===== src/rtl/pwm_pkg.sv =====
// Shared definitions for the PWM generator / capture pair.
// Holds the measurement FSM encoding and the default counter width.
package pwm_pkg;

    localparam int DEFAULT_WIDTH = 16;

    typedef enum logic [1:0] {
        ST_IDLE = 2'd0,
        ST_HIGH = 2'd1,
        ST_LOW  = 2'd2
    } state_e;

endpackage


===== src/rtl/sync_edge.sv =====
// Synchroniser for one asynchronous input, followed by single-cycle rise/fall
// detection on the synchronised level. Usable for any slow async input pin.
module sync_edge #(
    parameter int SYNC_STAGES = 2
) (
    input  logic clk,
    input  logic rst,
    input  logic in,
    output logic level,
    output logic rise,
    output logic fall
);

    logic [SYNC_STAGES-1:0] sync_q, sync_d;
    logic                   prev_q, prev_d;

    always_comb begin
        sync_d = {sync_q[SYNC_STAGES-2:0], in};
        prev_d = sync_q[SYNC_STAGES-1];
    end

    // NOTE: sequential state uses non-blocking assignments so every flop samples
    // the pre-edge value of its neighbour; blocking here would collapse the chain.
    always_ff @(posedge clk or posedge rst) begin
        if (rst) begin
            sync_q <= '0;
            prev_q <= 1'b0;
        end else begin
            sync_q <= sync_d;
            prev_q <= prev_d;
        end
    end

    assign level = sync_q[SYNC_STAGES-1];
    assign rise  =  sync_q[SYNC_STAGES-1] & ~prev_q;
    assign fall  = ~sync_q[SYNC_STAGES-1] &  prev_q;

endmodule


===== src/rtl/pwm_capture.sv =====
// Measures an incoming PWM waveform: period (rise to rise) and high time
// (rise to fall) in clk ticks, with a valid strobe and a stuck-line flag.
module pwm_capture
    import pwm_pkg::*;
#(
    parameter int          WIDTH       = DEFAULT_WIDTH,
    parameter int          SYNC_STAGES = 2,
    parameter int unsigned TIMEOUT     = (1 << WIDTH) - 1
) (
    input  logic             clk,
    input  logic             rst,
    input  logic             in,
    output logic [WIDTH-1:0] period,
    output logic [WIDTH-1:0] duty,
    output logic             valid,
    output logic             stuck,
    output logic             level
);

    localparam logic [WIDTH-1:0] CTR_MAX   = '1;
    localparam logic [WIDTH-1:0] TIMEOUT_V = WIDTH'(TIMEOUT);

    logic rise, fall, level_s;

    sync_edge #(
        .SYNC_STAGES(SYNC_STAGES)
    ) u_sync (
        .clk  (clk),
        .rst  (rst),
        .in   (in),
        .level(level_s),
        .rise (rise),
        .fall (fall)
    );

    state_e           state_q, state_d;
    logic [WIDTH-1:0] ctr_q, ctr_d;
    logic [WIDTH-1:0] hi_lat_q, hi_lat_d;
    logic [WIDTH-1:0] period_q, period_d;
    logic [WIDTH-1:0] duty_q, duty_d;
    logic             valid_q, valid_d;
    logic             stuck_q, stuck_d;
    logic             timed_out;

    // Timeout only counts when no edge arrived this cycle; an edge always wins.
    assign timed_out = (ctr_q == TIMEOUT_V) && !rise && !fall;

    // Free-running tick counter, restarted by every rise and saturating at max.
    always_comb begin
        if (rise) begin
            ctr_d = WIDTH'(1);
        end else if (ctr_q == CTR_MAX) begin
            ctr_d = ctr_q;
        end else begin
            ctr_d = ctr_q + WIDTH'(1);
        end
    end

    // NOTE: every variable gets its hold value first, so no path through the
    // case statement can leave one unassigned and infer a latch.
    always_comb begin
        state_d  = state_q;
        hi_lat_d = hi_lat_q;
        period_d = period_q;
        duty_d   = duty_q;
        valid_d  = 1'b0;
        stuck_d  = stuck_q;

        case (state_q)
            ST_IDLE: begin
                if (rise) begin
                    state_d = ST_HIGH;
                    stuck_d = 1'b0;
                end
            end
            ST_HIGH: begin
                if (fall) begin
                    state_d  = ST_LOW;
                    hi_lat_d = ctr_q;
                end else if (timed_out) begin
                    state_d = ST_IDLE;
                    stuck_d = 1'b1;
                end
            end
            ST_LOW: begin
                if (rise) begin
                    state_d  = ST_HIGH;
                    period_d = ctr_q;
                    duty_d   = hi_lat_q;
                    valid_d  = 1'b1;
                    stuck_d  = 1'b0;
                end else if (timed_out) begin
                    state_d = ST_IDLE;
                    stuck_d = 1'b1;
                end
            end
            default: begin
                state_d = ST_IDLE;
            end
        endcase
    end

    // NOTE: the high-time latch is reset along with everything else so a
    // measurement after reset can never report a stale value.
    always_ff @(posedge clk or posedge rst) begin
        if (rst) begin
            state_q  <= ST_IDLE;
            ctr_q    <= '0;
            hi_lat_q <= '0;
            period_q <= '0;
            duty_q   <= '0;
            valid_q  <= 1'b0;
            stuck_q  <= 1'b0;
        end else begin
            state_q  <= state_d;
            ctr_q    <= ctr_d;
            hi_lat_q <= hi_lat_d;
            period_q <= period_d;
            duty_q   <= duty_d;
            valid_q  <= valid_d;
            stuck_q  <= stuck_d;
        end
    end

    assign period = period_q;
    assign duty   = duty_q;
    assign valid  = valid_q;
    assign stuck  = stuck_q;
    assign level  = level_s;

endmodule

===== config.mk =====
export PLATFORM = ihp-sg13g2
export DESIGN_NAME = pwm_capture
export DESIGN_NICKNAME = d
export VERILOG_FILES = /design/src/rtl/pwm_pkg.sv /design/src/rtl/sync_edge.sv /design/src/rtl/pwm_capture.sv
export SDC_FILE = /design/constraint.sdc
export NUM_CORES = 1
export LEC_CHECK = 0
export BUFFER_PORTS_ARGS = -buffer_cell sg13g2_buf_2
export CORE_ASPECT_RATIO = 2
export CORE_MARGIN = 20
export CORE_UTILIZATION = 60
export CTS_CLUSTER_SIZE = 6
export DETAILED_ROUTE_END_ITERATION = 12
export PLACE_DENSITY = 0.86
export SYNTH_ARGS = -nofsm -noshare
export SYNTH_HDL_FRONTEND = slang
export SYNTH_SLANG_ARGS = --single-unit

===== constraint.sdc =====
create_clock -name clk -period 4.1 [get_ports clk]
set_clock_uncertainty 0.1 [all_clocks]
set_input_delay 0.82 -clock clk [delete_from_list [all_inputs] [get_ports clk]]
set_output_delay 0.82 -clock clk [all_outputs]
set_load 0.03 [all_outputs]

After elaboration in Yosys (flattened, before gate mapping)
Index checks and enable logic that the tools add are counted.
W data, S select, Z words.

word-level totals
  bits in registers = 71
  latch bits = 0
  RAM bits = 0
  memory bits (read-only) = 0
  bits of input ports = 3
  logic and storage cells = 43
  memories kept = 0

operators by class
  $add $sub $neg = 1
  multiply operators = 0
  div/mod/pow operators = 0
  order comparisons = 0
  equality and inequality tests = 6
  shift operators = 0
  multiplexer cells = 14
  bitwise logic cells = 4
  reductions and logical operators = 9

operators by type and width
  kind                     number
  $mux W16                 2
  $add A16 B1 Y16 const B  1
  $eq A16 B16 Y1 const B   1
  $mux W2                  4
  $mux W1                  6
  $ne A2 B2 Y1 const B     3
  $pmux W2 S3              1
  $reduce_and A2 Y1        2
  $pmux W1 S3              1
  $reduce_and A3 Y1        1
  $reduce_bool A3 Y1       1
  $and A1 B1 Y1            2
  $eq A2 B1 Y1 const B     1
  $eq A2 B2 Y1 const B     1
  $logic_and A1 B1 Y1      2
  $logic_not A1 Y1         2
  $logic_not A2 Y1         1
  $not A1 Y1               2

Depth between registers and ports, before layout
Gate-level depths: netlist of the first run.

  depth in word-level cells = 8
  gate-level depth with buffers = 6
  depth with buffers taken out = 4

Cells and area by module
A second synthesis of the first run with hierarchy kept.

unflattened totals
  cells, all modules = 227
  area total of the unflattened synthesis = 5354.3 µm²

by module, submodules not included
  module       times used  cells an instance  area an instance (µm²)  seq. area each (µm²)
  pwm_capture  1           221                5183.7                  3331.2
  sync_edge    1           6                  170.6                   147.0

Worst setup path before layout of the first run
No wires, ideal clock.

  kind = reg2reg
  start point = reg ctr_q[3]
  end point = reg ctr_q[12]
  library setup time = 0.122 ns
  arrival time = 1.036 ns
  required time = 3.878 ns
  slack = 2.842 ns
  stages on the path, launching flop included = 6
  buffers on the path = 1
  cell sequence = dfrbpq_1 -> nand4_1 -> or2_1 -> buf_4 -> nor3_1 -> mux2_1

on the way
  longest elaborated chain between the ends = 3
  elaborated cells on any way between the ends = 5
  classes of those cells = add/sub (1); eq/ne (2); mux (2)

ends and longest elaborated chain
  what                    RTL line            source
  from (decl)             pwm_capture.sv:37   logic [WIDTH-1:0] ctr_q, ctr_d;
  from (signal assigned)  pwm_capture.sv:116  ctr_q <= ctr_d;
  $add A16 B1 Y16         pwm_capture.sv:55   ctr_d = ctr_q + WIDTH'(1);
  $mux W16                pwm_capture.sv:52   end else if (ctr_q == CTR_MAX) begin
  $mux W16                pwm_capture.sv:50   if (rise) begin

Several ways; a longest one is shown, not always the timed one. The select of a mux whose other input is x is not followed.
A chain may end at the register's enable or synchronous reset.

Worst setup path in the final report of the first run
  start point = reg u_sync.prev_q
  end point = reg period_q[3] (netlist: period[3])

on the way
  longest elaborated chain between the ends = 3

ends and longest elaborated chain
  what                         RTL line            source
  from (decl)                  sync_edge.sv:15     logic prev_q, prev_d;
  from (signal assigned)       sync_edge.sv:30     prev_q <= prev_d;
  $not A1 Y1                   sync_edge.sv:35     assign rise = sync_q[SYNC_STAGES-1] & ~prev_q;
  $and A1 B1 Y1                sync_edge.sv:35
  $reduce_and A2 Y1 (no line)  -
  to (signal assigned)         pwm_capture.sv:118  period_q <= period_d;
  to (decl)                    pwm_capture.sv:39   logic [WIDTH-1:0] period_q, period_d;

Every way passes these cells.

==> results of run 1 <==
-- stage by stage --
| step | total power [mW] | setup WS, ns | util | hold WS, ns | std cells |
|---|---|---|---|---|---|
| global route | 1.77 | 2.09 | 0.723 | 0.112 | 300 |
| detailed placement | 1.25 | 2.12 | 0.671 | 0.0983 | 274 |
| floorplan | 1.19 | 1.73 | - | 0.0836 | 226 |
| global placement | 1.24 | 2.15 | 0.671 | 0.0847 | 274 |
| finish | 1.71 | 2.26 | 0.723 | 0.104 | 300 |
| CTS | 1.72 | 2.24 | 0.723 | 0.107 | 300 |
-- area by class of cell --
type                            count  area share
Clock inverter                      9     0.00796
Inverter                           10     0.00884
Clock buffer                       17      0.0637
Multi-Input combinational cell    136       0.276
Sequential cell                    71       0.565
Timing Repair Buffer               57      0.0781
-- cells in the final DEF, fill, tap and decap left out, types with 4 or more instances in the layout --
cell      count
buf_8        16
buf_1        20
nor3_1        8
mux2_1       44
nand4_1       4
dfrbpq_1     71
nand3_1       5
nor2_1       14
and2_1        4
buf_2        37
nand2_1      11
a21oi_1      10
o21ai_1      12
inv_1        19
-- worst reg2reg max path: cells and delay by family (launching register included) --
kind	cells	stage delay, ns
DFF	1	0.20
and+or+nand+nor	2	0.43
buffers and inverters	4	0.77
muxes	1	0.22
-- state kept, by name (all words and copies together) (netlist names) --
signal	flops
hi_lat_q	16
state_q	2
period	16
u_sync.sync_q	2
ctr_q	16
stuck	1
valid	1
duty	16
u_sync.prev_q	1
-- metal layers --
| metal | vias up | track usage |
|---|---|---|
| Metal5 | - | 0 |
| Metal4 | 2 | 0 |
| Metal3 | 38 | 0.0870 |
| Metal2 | 835 | 0.173 |
| Metal1 | 994 | - |
-- logic make-up (layout without fill, tap and decap cells) --
| logic type | Yosys count | count (layout) | synth area share |
|---|---|---|---|
| AOI/OAI and AO/OA | 26 | 26 | 0.0478 |
| buffers and inverters | 19 | 93 | 0.0253 |
| DFF | 71 | 71 | 0.654 |
| muxes | 46 | 46 | 0.158 |
| and+or+nand+nor | 64 | 64 | 0.115 |
-- worst paths after layout --
kind                                  start                to  slack (ns)  cells past startpoint
setup / recovery              u_sync.prev_q         period[3]        2.26                      7
hold reg to reg            u_sync.sync_q[0]  u_sync.sync_q[1]        0.10                      0
max in group asynchronous               rst          ctr_q[2]        2.44                      5
setup reg to reg              u_sync.prev_q         period[3]        2.26                      7
hold / removal             u_sync.sync_q[0]  u_sync.sync_q[1]        0.10                      0
min in group asynchronous               rst           duty[1]        0.73                      2
-- power by group --
group	internal, mW	switching [mW]	total, mW
logic	0.0753	0.0837	0.159
registers	1.04	0.0332	1.07
clock network	0.300	0.178	0.477
==> impl_results.md, run 1 <==
* Fin. Hold Viols at 0
* Worst Path Required at 4.21 ns
* PwrDens at 278 nW/um^2
* CTS HTree Levels at 4
* Diode count at 0
* Die height at 173 microns
* Tot GR Track Use at 0.0629
* Clk sink count at 71
* Highest Clock Rate at 544 MHz
* Core area at 8510 sq um
* # resized after CTS at 0
* Critical-path cell list: inv_1 -> nand2_1 -> nor2_2 -> buf_1 -> buf_1 -> buf_1 -> mux2_2
* First-pass GRT wire length at 12,300 microns
* Area of the multi-input gates at 1700 sq um
* 1st-iter DRT viols at 126
* Actual slew at the worst max-slew pin at 0.407 ns
* Mean Syn Cell Area at 23.5 sq um
* Dpl hpwl at 5730 microns
* RSZ-0062 raised after global routing: no
* Cell area after synthesis at 5310 sq um
* FF+latch area at 3480 sq um
* CP Launch Type: register
* CP dominant cell by count: buf_1
* Fin crit period at 1.84 ns
* Reg clk slew, reported paths at 0.03 ns
* Well tap count at 0
* Final setup fails at 0
* CTS tree: built
* Crit path largest cell delay at 0.24 ns
* Syn_nets at 229
* Most area-hungry cell type in the Yosys netlist: dfrbpq_1
* Peak supply drop at 0.00128 V
* Vias at 1,869
* Design area at 6160 sq um
* Area share of the leading cell type in the synthesized netlist at 0.654
* Most frequent cells after synthesis: dfrbpq_1, mux2_1, nor2_1
* Setup Crit Path Kind: reg -> reg
* Fill count at 356
* Failing checks: max-fanout violations
* Metal4 WL at 98 microns
* Leakage at 189 nW
* Layout Nets at 296
* Hold WC Path Type: reg -> reg
* Synth-to-layout area growth at 15.8%
* Post-Syn Instances at 226
* #FFs+latches synth at 71
* Outcome: finished, violations left
* Synth cell types at 26
* Grt ovf at 0
* Post-DR wirelength/cell at 25.6 microns
* Final Cycle Share at 0.449
* Final Slew Violations at 0
* Total CTS buffers at 17
* Pin count of the biggest net entering global routing at 17
* Share of cells above drive strength 1 at 0.200
* Die Footprint at 18,400 sq um
* Synth warnings at 1
* Worst-path maximum fanout at 8
* Crit path buffers/inverters at 4
* Placed inst area at 5720 sq um
* PortBufs at 37
* Crit end category: register
* Via density at 6.23
* Metal2 Routed Length at 4560 microns
* DRT Wirelength at 7680 microns
* DR WL Metal3 at 3020 microns
* DRT antenna net count at 0
* Sequential share of the synthesized area at 0.654
* DRC viols at 0
* MaxCap Viol Count at 0
* Slew HR at 0.838
* Slowest CP cell: nor2_2
* Dominant synthesized flop cell: dfrbpq_1
* # IOs at 38
* Hold buffers post-CTS at 0
* Root Buffer: buf_4
* Starting Density at 0.624
* Vias in the first global route at 1,869
* Drt pass-1 iters at 4
* # rows at 34
* DR top layer: Metal5
* Ranking of synthesized cells by area: dfrbpq_1, mux2_1, o21ai_1
* WP data arrival at 1.95 ns
* Placer Congestion at 0.474
* Initial antenna violation count at 0
* Max clock buf depth at 2
* Setup TNS at 0 ns
* # Post-CTS Setup Buffers at 0
* Max-fanout violation count at 1
* Most numerous cell in the Yosys netlist: dfrbpq_1
* Top Family by Delay on Critical Path: buffers and inverters
* Clock latency on the worst-skew pair at 0.33 ns
* Die X at 107 microns
Note: power is estimated with default switching activity, not from simulation.
==> run 2: changes to the inputs <==
Settings changed: CORE_UTILIZATION 60 to 51, PLACE_DENSITY 0.86 to 0.77.
Clock period 4.1 ns to 1.6 ns, I/O delays scaled along.
==> run 2 against run 1 <==
The run still ends with max-fanout violations unresolved; critical path depth shrank 3; sequential share of layout area shrank 4.0 points; sequential cell count is the same; sequential power grew to 2.6 times the previous value; cell area grew 7.6%; largest cell class unchanged; worst setup slack lost 2.0 ns; maximum frequency grew 33%; clock power grew to 4.4 times the previous value; routed wire length grew 2.5%; first-iteration DRC count shrank 29%; die area grew 12%; highest routed layer is now Metal4; combinational power grew to 2.6 times the previous value.
==> impl_results.md, run 2 (synthesis results as in run 1) <==
* # IOs at 38
* Final Slew Violations at 0
* Diode count at 0
* DRC viols at 0
* Worst Path Required at 1.66 ns
* WHS at 0.0915 ns
* Dpl hpwl at 5930 microns
* Initial antenna violation count at 0
* Sw power at 0.888 mW
* Peak supply drop at 0.00403 V
* Tot GR Track Use at 0.0578
* Reg clk slew, reported paths at 0.03 ns
* Clk sink count at 71
* Part of the power in the clock network at 0.399
* Critical-path cell list: nand4_1 -> nor4_2 -> and4_1 -> nor3_1
* Fin. Hold Viols at 0
* Die X at 112 microns
* Outcome: finished, violations left
* Setup TNS at 0 ns
* Pin count of the biggest net entering global routing at 17
* Die Footprint at 20,700 sq um
* FF+latch area at 3480 sq um
* Die height at 184 microns
* Vias at 1,889
* Slowest CP cell: nand4_1
* CTS HTree Levels at 4
* Placer Congestion at 0.474
* 1st-iter DRT viols at 89
* Setup Crit Path Kind: reg -> reg
* Starting Density at 0.528
* RSZ-0062 raised after global routing: no
* Commonest non-fill, non-tap cell in the layout: dfrbpq_1
* Internal Power at 4.38 mW
* Synth-to-layout area growth at 24.6%
* DRT Wirelength at 7870 microns
* Actual slew at the worst max-slew pin at 0.313 ns
* Seq pwr share at 0.522
* Post-DR wirelength/cell at 25.4 microns
* Highest Clock Rate at 724 MHz
* First-pass GRT wire length at 12,400 microns
* Post-route insts no fill at 310
* Layout Nets at 306
* Share of cells above drive strength 1 at 0.216
* CP Launch Type: register
* Leakage at 266 nW
* DRT antenna net count at 0
* Well tap count at 0
* Placed cell count at 283
* PwrDens at 795 nW/um^2
* Fill count at 469
* Drt pass-1 iters at 4
* Worst reg2reg setup slack at 0.22 ns
* Fin crit period at 1.38 ns
* # rows at 37
* Via density at 6.09
* Most frequent cells in the layout: dfrbpq_1, mux2_1, buf_2
* Slew HR at 0.875
* Root Buffer: buf_8
* WHS Endpoint: u_sync.sync_q[1]
* Max clock buf depth at 2
* Final setup fails at 0
* Hold Startpoint: u_sync.sync_q[0]
* Final Cycle Share at 0.864
* # resized after CTS at 0
* RR Startpoint: ctr_q[3]
* Worst r2r path cells at 4
* Worst-path maximum fanout at 8
* Clock latency on the worst-skew pair at 0.29 ns
* Top Family by Delay on Critical Path: simple AND/OR/NAND/NOR gates
* Crit path buffers/inverters at 0
* PortBufs at 37
* MaxCap Viol Count at 0
* Failing checks: max-fanout violations
* Area of the multi-input gates at 1700 sq um
* Reg-to-reg critical path endpoint: ctr_q[14]
* Core area at 10,100 sq um
* Hold Path Cell Cnt at 0
* Vias in the first global route at 1,940
* WP data arrival at 1.44 ns
* Crit path largest cell delay at 0.32 ns
* Combinational power share at 0.079
* Hold WC Path Type: reg -> reg
* Max-fanout violation count at 1
* Grt ovf at 0
* Crit end category: register
* CTS tree: built
* Total CTS buffers at 17
* Net Sw Frac at 0.169
[run 2: cell types whose count changed in the layout (fill, tap and decap cells not counted), moves of 3 or more]
cell | before | now
buf_2 | 37 | 42
buf_16 | 0 | 16
buf_8 | 16 | 2
buf_1 | 20 | 23
[run 2: area by class of cell]
| cell class | count | share of cell area |
|---|---|---|
| clock buffers | 17 | 0.113 |
| repair buffers | 67 | 0.0888 |
| multi-input cells | 136 | 0.257 |
| inverters | 10 | 0.00849 |
| clock inverters | 9 | 0.00740 |
| flip-flops and latches | 71 | 0.525 |
[run 2: worst max-delay path by stage]
stage / startpoint / to / slack (ns) / depth (start not counted)
2_1_floorplan: ctr_q[3] / ctr_q[12] / 0.34 / 5
3_3_place_gp: ctr_q[3] / ctr_q[11] / 0.27 / 4
3_5_place_dp: ctr_q[3] / ctr_q[12] / 0.23 / 4
4_1_cts: ctr_q[3] / ctr_q[14] / 0.22 / 4
5_1_grt: ctr_q[11] / ctr_q[12] / 0.11 / 5
6_report: ctr_q[3] / ctr_q[14] / 0.22 / 4
[run 2: layer usage]
metal / global-route usage / wire length, microns
Metal5: 0 / 0
Metal3: 0.0811 / 3130
Metal4: 0 / 82
Metal2: 0.160 / 4660
[run 2: what timing repair did]
item	CTS	global route
hold buffers	0	1
setup buffers	0	0
hold endpoints to repair	0	1
[run 2: power groups by stage]
stage          Clock [mW]  Combinational (mW)  Sequential, mW
5_1_grt              2.19               0.447            2.77
2_1_floorplan           0               0.202            2.85
4_1_cts              2.13               0.425            2.75
3_3_place_gp            0               0.415            2.77
3_5_place_dp            0               0.421            2.77
6_report             2.10               0.417            2.75
[run 2: metrics by stage]
stage	setup WS (ns)	util	area (sq um)	total power, mW
final	0.218	0.658	6620	5.27
after global routing	0.110	0.658	6620	5.40
after CTS	0.217	0.656	6610	5.31
after detailed placement	0.225	0.577	5810	3.19
after global placement	0.266	0.577	5810	3.18
after floorplan	0.342	-	5320	3.05
==> run 3: changes to the inputs <==
Settings changed: ABC_AREA set to 1, CORE_UTILIZATION 51 to 52, CTS_BUF_LIST set to sg13g2_buf_4 sg13g2_buf_8, PLACE_DENSITY 0.77 to 0.79.
==> run 3 against run 2 <==
The run still ends with max-fanout violations unresolved; power decreased by 16%; non-clock buffer count grew 2; area after synthesis decreased by 1.8%; sequential cell count unchanged.
==> impl_results.md, run 3 <==
* Outcome: finished, violations left
* Failing checks: max-fanout violations
* Crit end category: register
* FF+latch area at 3480 sq um
* DRT antenna net count at 0
* Top Family by Delay on Critical Path: simple AND/OR/NAND/NOR gates
* Placer Congestion at 0.484
* Highest Clock Rate at 701 MHz
* Dpl hpwl at 6520 microns
* Most numerous cell in the Yosys netlist: dfrbpq_1
* Total CTS buffers at 17
* Pin count of the biggest net entering global routing at 17
* Final setup fails at 0
* CTS HTree Levels at 4
* # IOs at 38
* Setup Crit Path Kind: reg -> reg
* Tot GR Track Use at 0.0631
* DRT Wirelength at 8440 microns
* Commonest non-fill, non-tap cell in the layout: dfrbpq_1
* WP data arrival at 1.54 ns
* Post-Syn Instances at 265
* Diode count at 0
* Area of the multi-input gates at 1510 sq um
* First-pass GRT wire length at 13,500 microns
* PortBufs at 37
* Leakage at 249 nW
* Hold Path Cell Cnt at 0
* Starting Density at 0.544
* Synth warnings at 1
* Setup TNS at 0 ns
* Share of cells above drive strength 1 at 0.203
* Peak supply drop at 0.00612 V
* Place WS at 0.127 ns
* Fill count at 472
* CP Launch Type: register
* Max clock buf depth at 2
* Most area-hungry cell type in the Yosys netlist: dfrbpq_1
* 1st-iter DRT viols at 87
* Worst-path maximum fanout at 5
* Post-DR wirelength/cell at 24.2 microns
* Final Slew Violations at 0
* Cell area after synthesis at 5220 sq um
* Max-fanout violation count at 1
* #FFs+latches synth at 71
* Vias at 2,088
* Post-synthesis simple-gate area fraction at 0.132
* Layout Nets at 345
* RSZ-0062 raised after global routing: no
* Drt pass-1 iters at 4
* Synth-to-layout area growth at 18.7%
* Vias in the first global route at 2,098
* WHS Endpoint: u_sync.sync_q[1]
* Synth cell types at 23
* CTS tree: built
* # rows at 36
* Root Buffer: buf_4
* Multiplexer share of the synthesized area at 0.0556
* Initial antenna violation count at 0
* Via density at 5.98
* Setup ws final at 0.174 ns
* Sequential share of the synthesized area at 0.666
* Clk sink count at 71
* Slowest CP cell: nand4_1
* Syn_nets at 268
* Area share of the leading cell type in the synthesized netlist at 0.666
* Hold Startpoint: u_sync.sync_q[0]
* DRC viols at 0
* Core area at 9600 sq um
* RR Startpoint: ctr_q[9]
* Grt ovf at 0
* Crit path largest cell delay at 0.31 ns
* Critical-path cell list: nand4_1 -> nor3_2 -> nand3_1 -> buf_4 -> nand2b_2 -> or2_1 -> nand2_1 -> nor2_2
* Slew HR at 0.876
* Xor/xnor cell area share of the yosys netlist at 0
* Reg-to-reg critical path endpoint: ctr_q[10]
* Well tap count at 0
* Fin. Hold Viols at 0
* Design area at 6200 sq um
* PwrDens at 714 nW/um^2
* Hold WC Path Type: reg -> reg
* Clock latency on the worst-skew pair at 0.33 ns
* Largest family of logic cells by synthesized area: simple AND/OR/NAND/NOR gates
* Worst Path Required at 1.71 ns
* Crit. path cell count at 8
* Most frequent cells after synthesis: dfrbpq_1, nand2_1, o21ai_1
* Die height at 182 microns
* Ranking of synthesized cells by area: dfrbpq_1, o21ai_1, nand2_1
* Most frequent cells in the layout: dfrbpq_1, nand2_1, o21ai_1
* Dominant synthesized flop cell: dfrbpq_1
* MaxCap Viol Count at 0
* Crit path buffers/inverters at 1
* Placed inst area at 5720 sq um
* Fin crit period at 1.43 ns
* Die Footprint at 20,100 sq um
* Mean Syn Cell Area at 19.7 sq um
* Worst r2r path cells at 8
* Compound-Gate Fraction of Synth Area at 0.100
* Reg clk slew, reported paths at 0.03 ns
* Worst reg2reg setup slack at 0.17 ns
* Final Cycle Share at 0.891
* Final core occ at 0.645
* Die X at 111 microns
* Actual slew at the worst max-slew pin at 0.311 ns
* CP startpoint: ctr_q[9]
## run 3: logic make-up after synthesis
| group | after synthesis |
|---|---|
| muxes | 16 |
| AOI/OAI and AO/OA | 57 |
| DFF | 71 |
| and+or+nand+nor | 83 |
| buffers and inverters | 38 |
## run 3: how the worst max path moves through the flow
stage | endpoint | slack, ns
floorplan | ctr_q[10] | 0.34
global placement | ctr_q[10] | 0.25
detailed placement | ctr_q[10] | 0.13
CTS | ctr_q[11] | 0.11
global route | ctr_q[11] | 0.08
finish | ctr_q[10] | 0.17
## run 3: routing by layer
layer / vias up / track usage / routed length, microns
Metal1: 1100 / - / -
Metal2: 937 / 0.181 / 5010
Metal3: 51 / 0.0809 / 3090
Metal4: 0 / 0.00378 / 351
Metal5: - / 0 / 0
## run 3: layout make-up
type / count / share of cell area
clock buffers: 17 / 0.0633
clock inverters: 9 / 0.00791
inverters: 27 / 0.0240
multi-input cells: 156 / 0.243
flip-flops and latches: 71 / 0.561
repair buffers: 69 / 0.100
## run 3: stage by stage
stage	power, mW	hold slack, ns	cells
finish	4.43	0.0957	349
global placement	3.20	0.0864	321
detailed placement	3.21	0.0880	321
global route	4.58	0.102	349
floorplan	3.04	0.0836	265
CTS	4.46	0.0968	348
## run 3: power breakdown
group	switching, mW	total, mW	internal, mW
Clock	0.475	1.24	0.769
Sequential	0.0685	2.74	2.67
Combinational	0.270	0.445	0.175
## run 3: what timing repair did
item	4_1_cts	5_1_grt
setup buffers	0	1
endpoints found under the hold margin	1	0
hold buffers	1	0
endpoints found under the setup margin	0	3
resized for setup	0	1
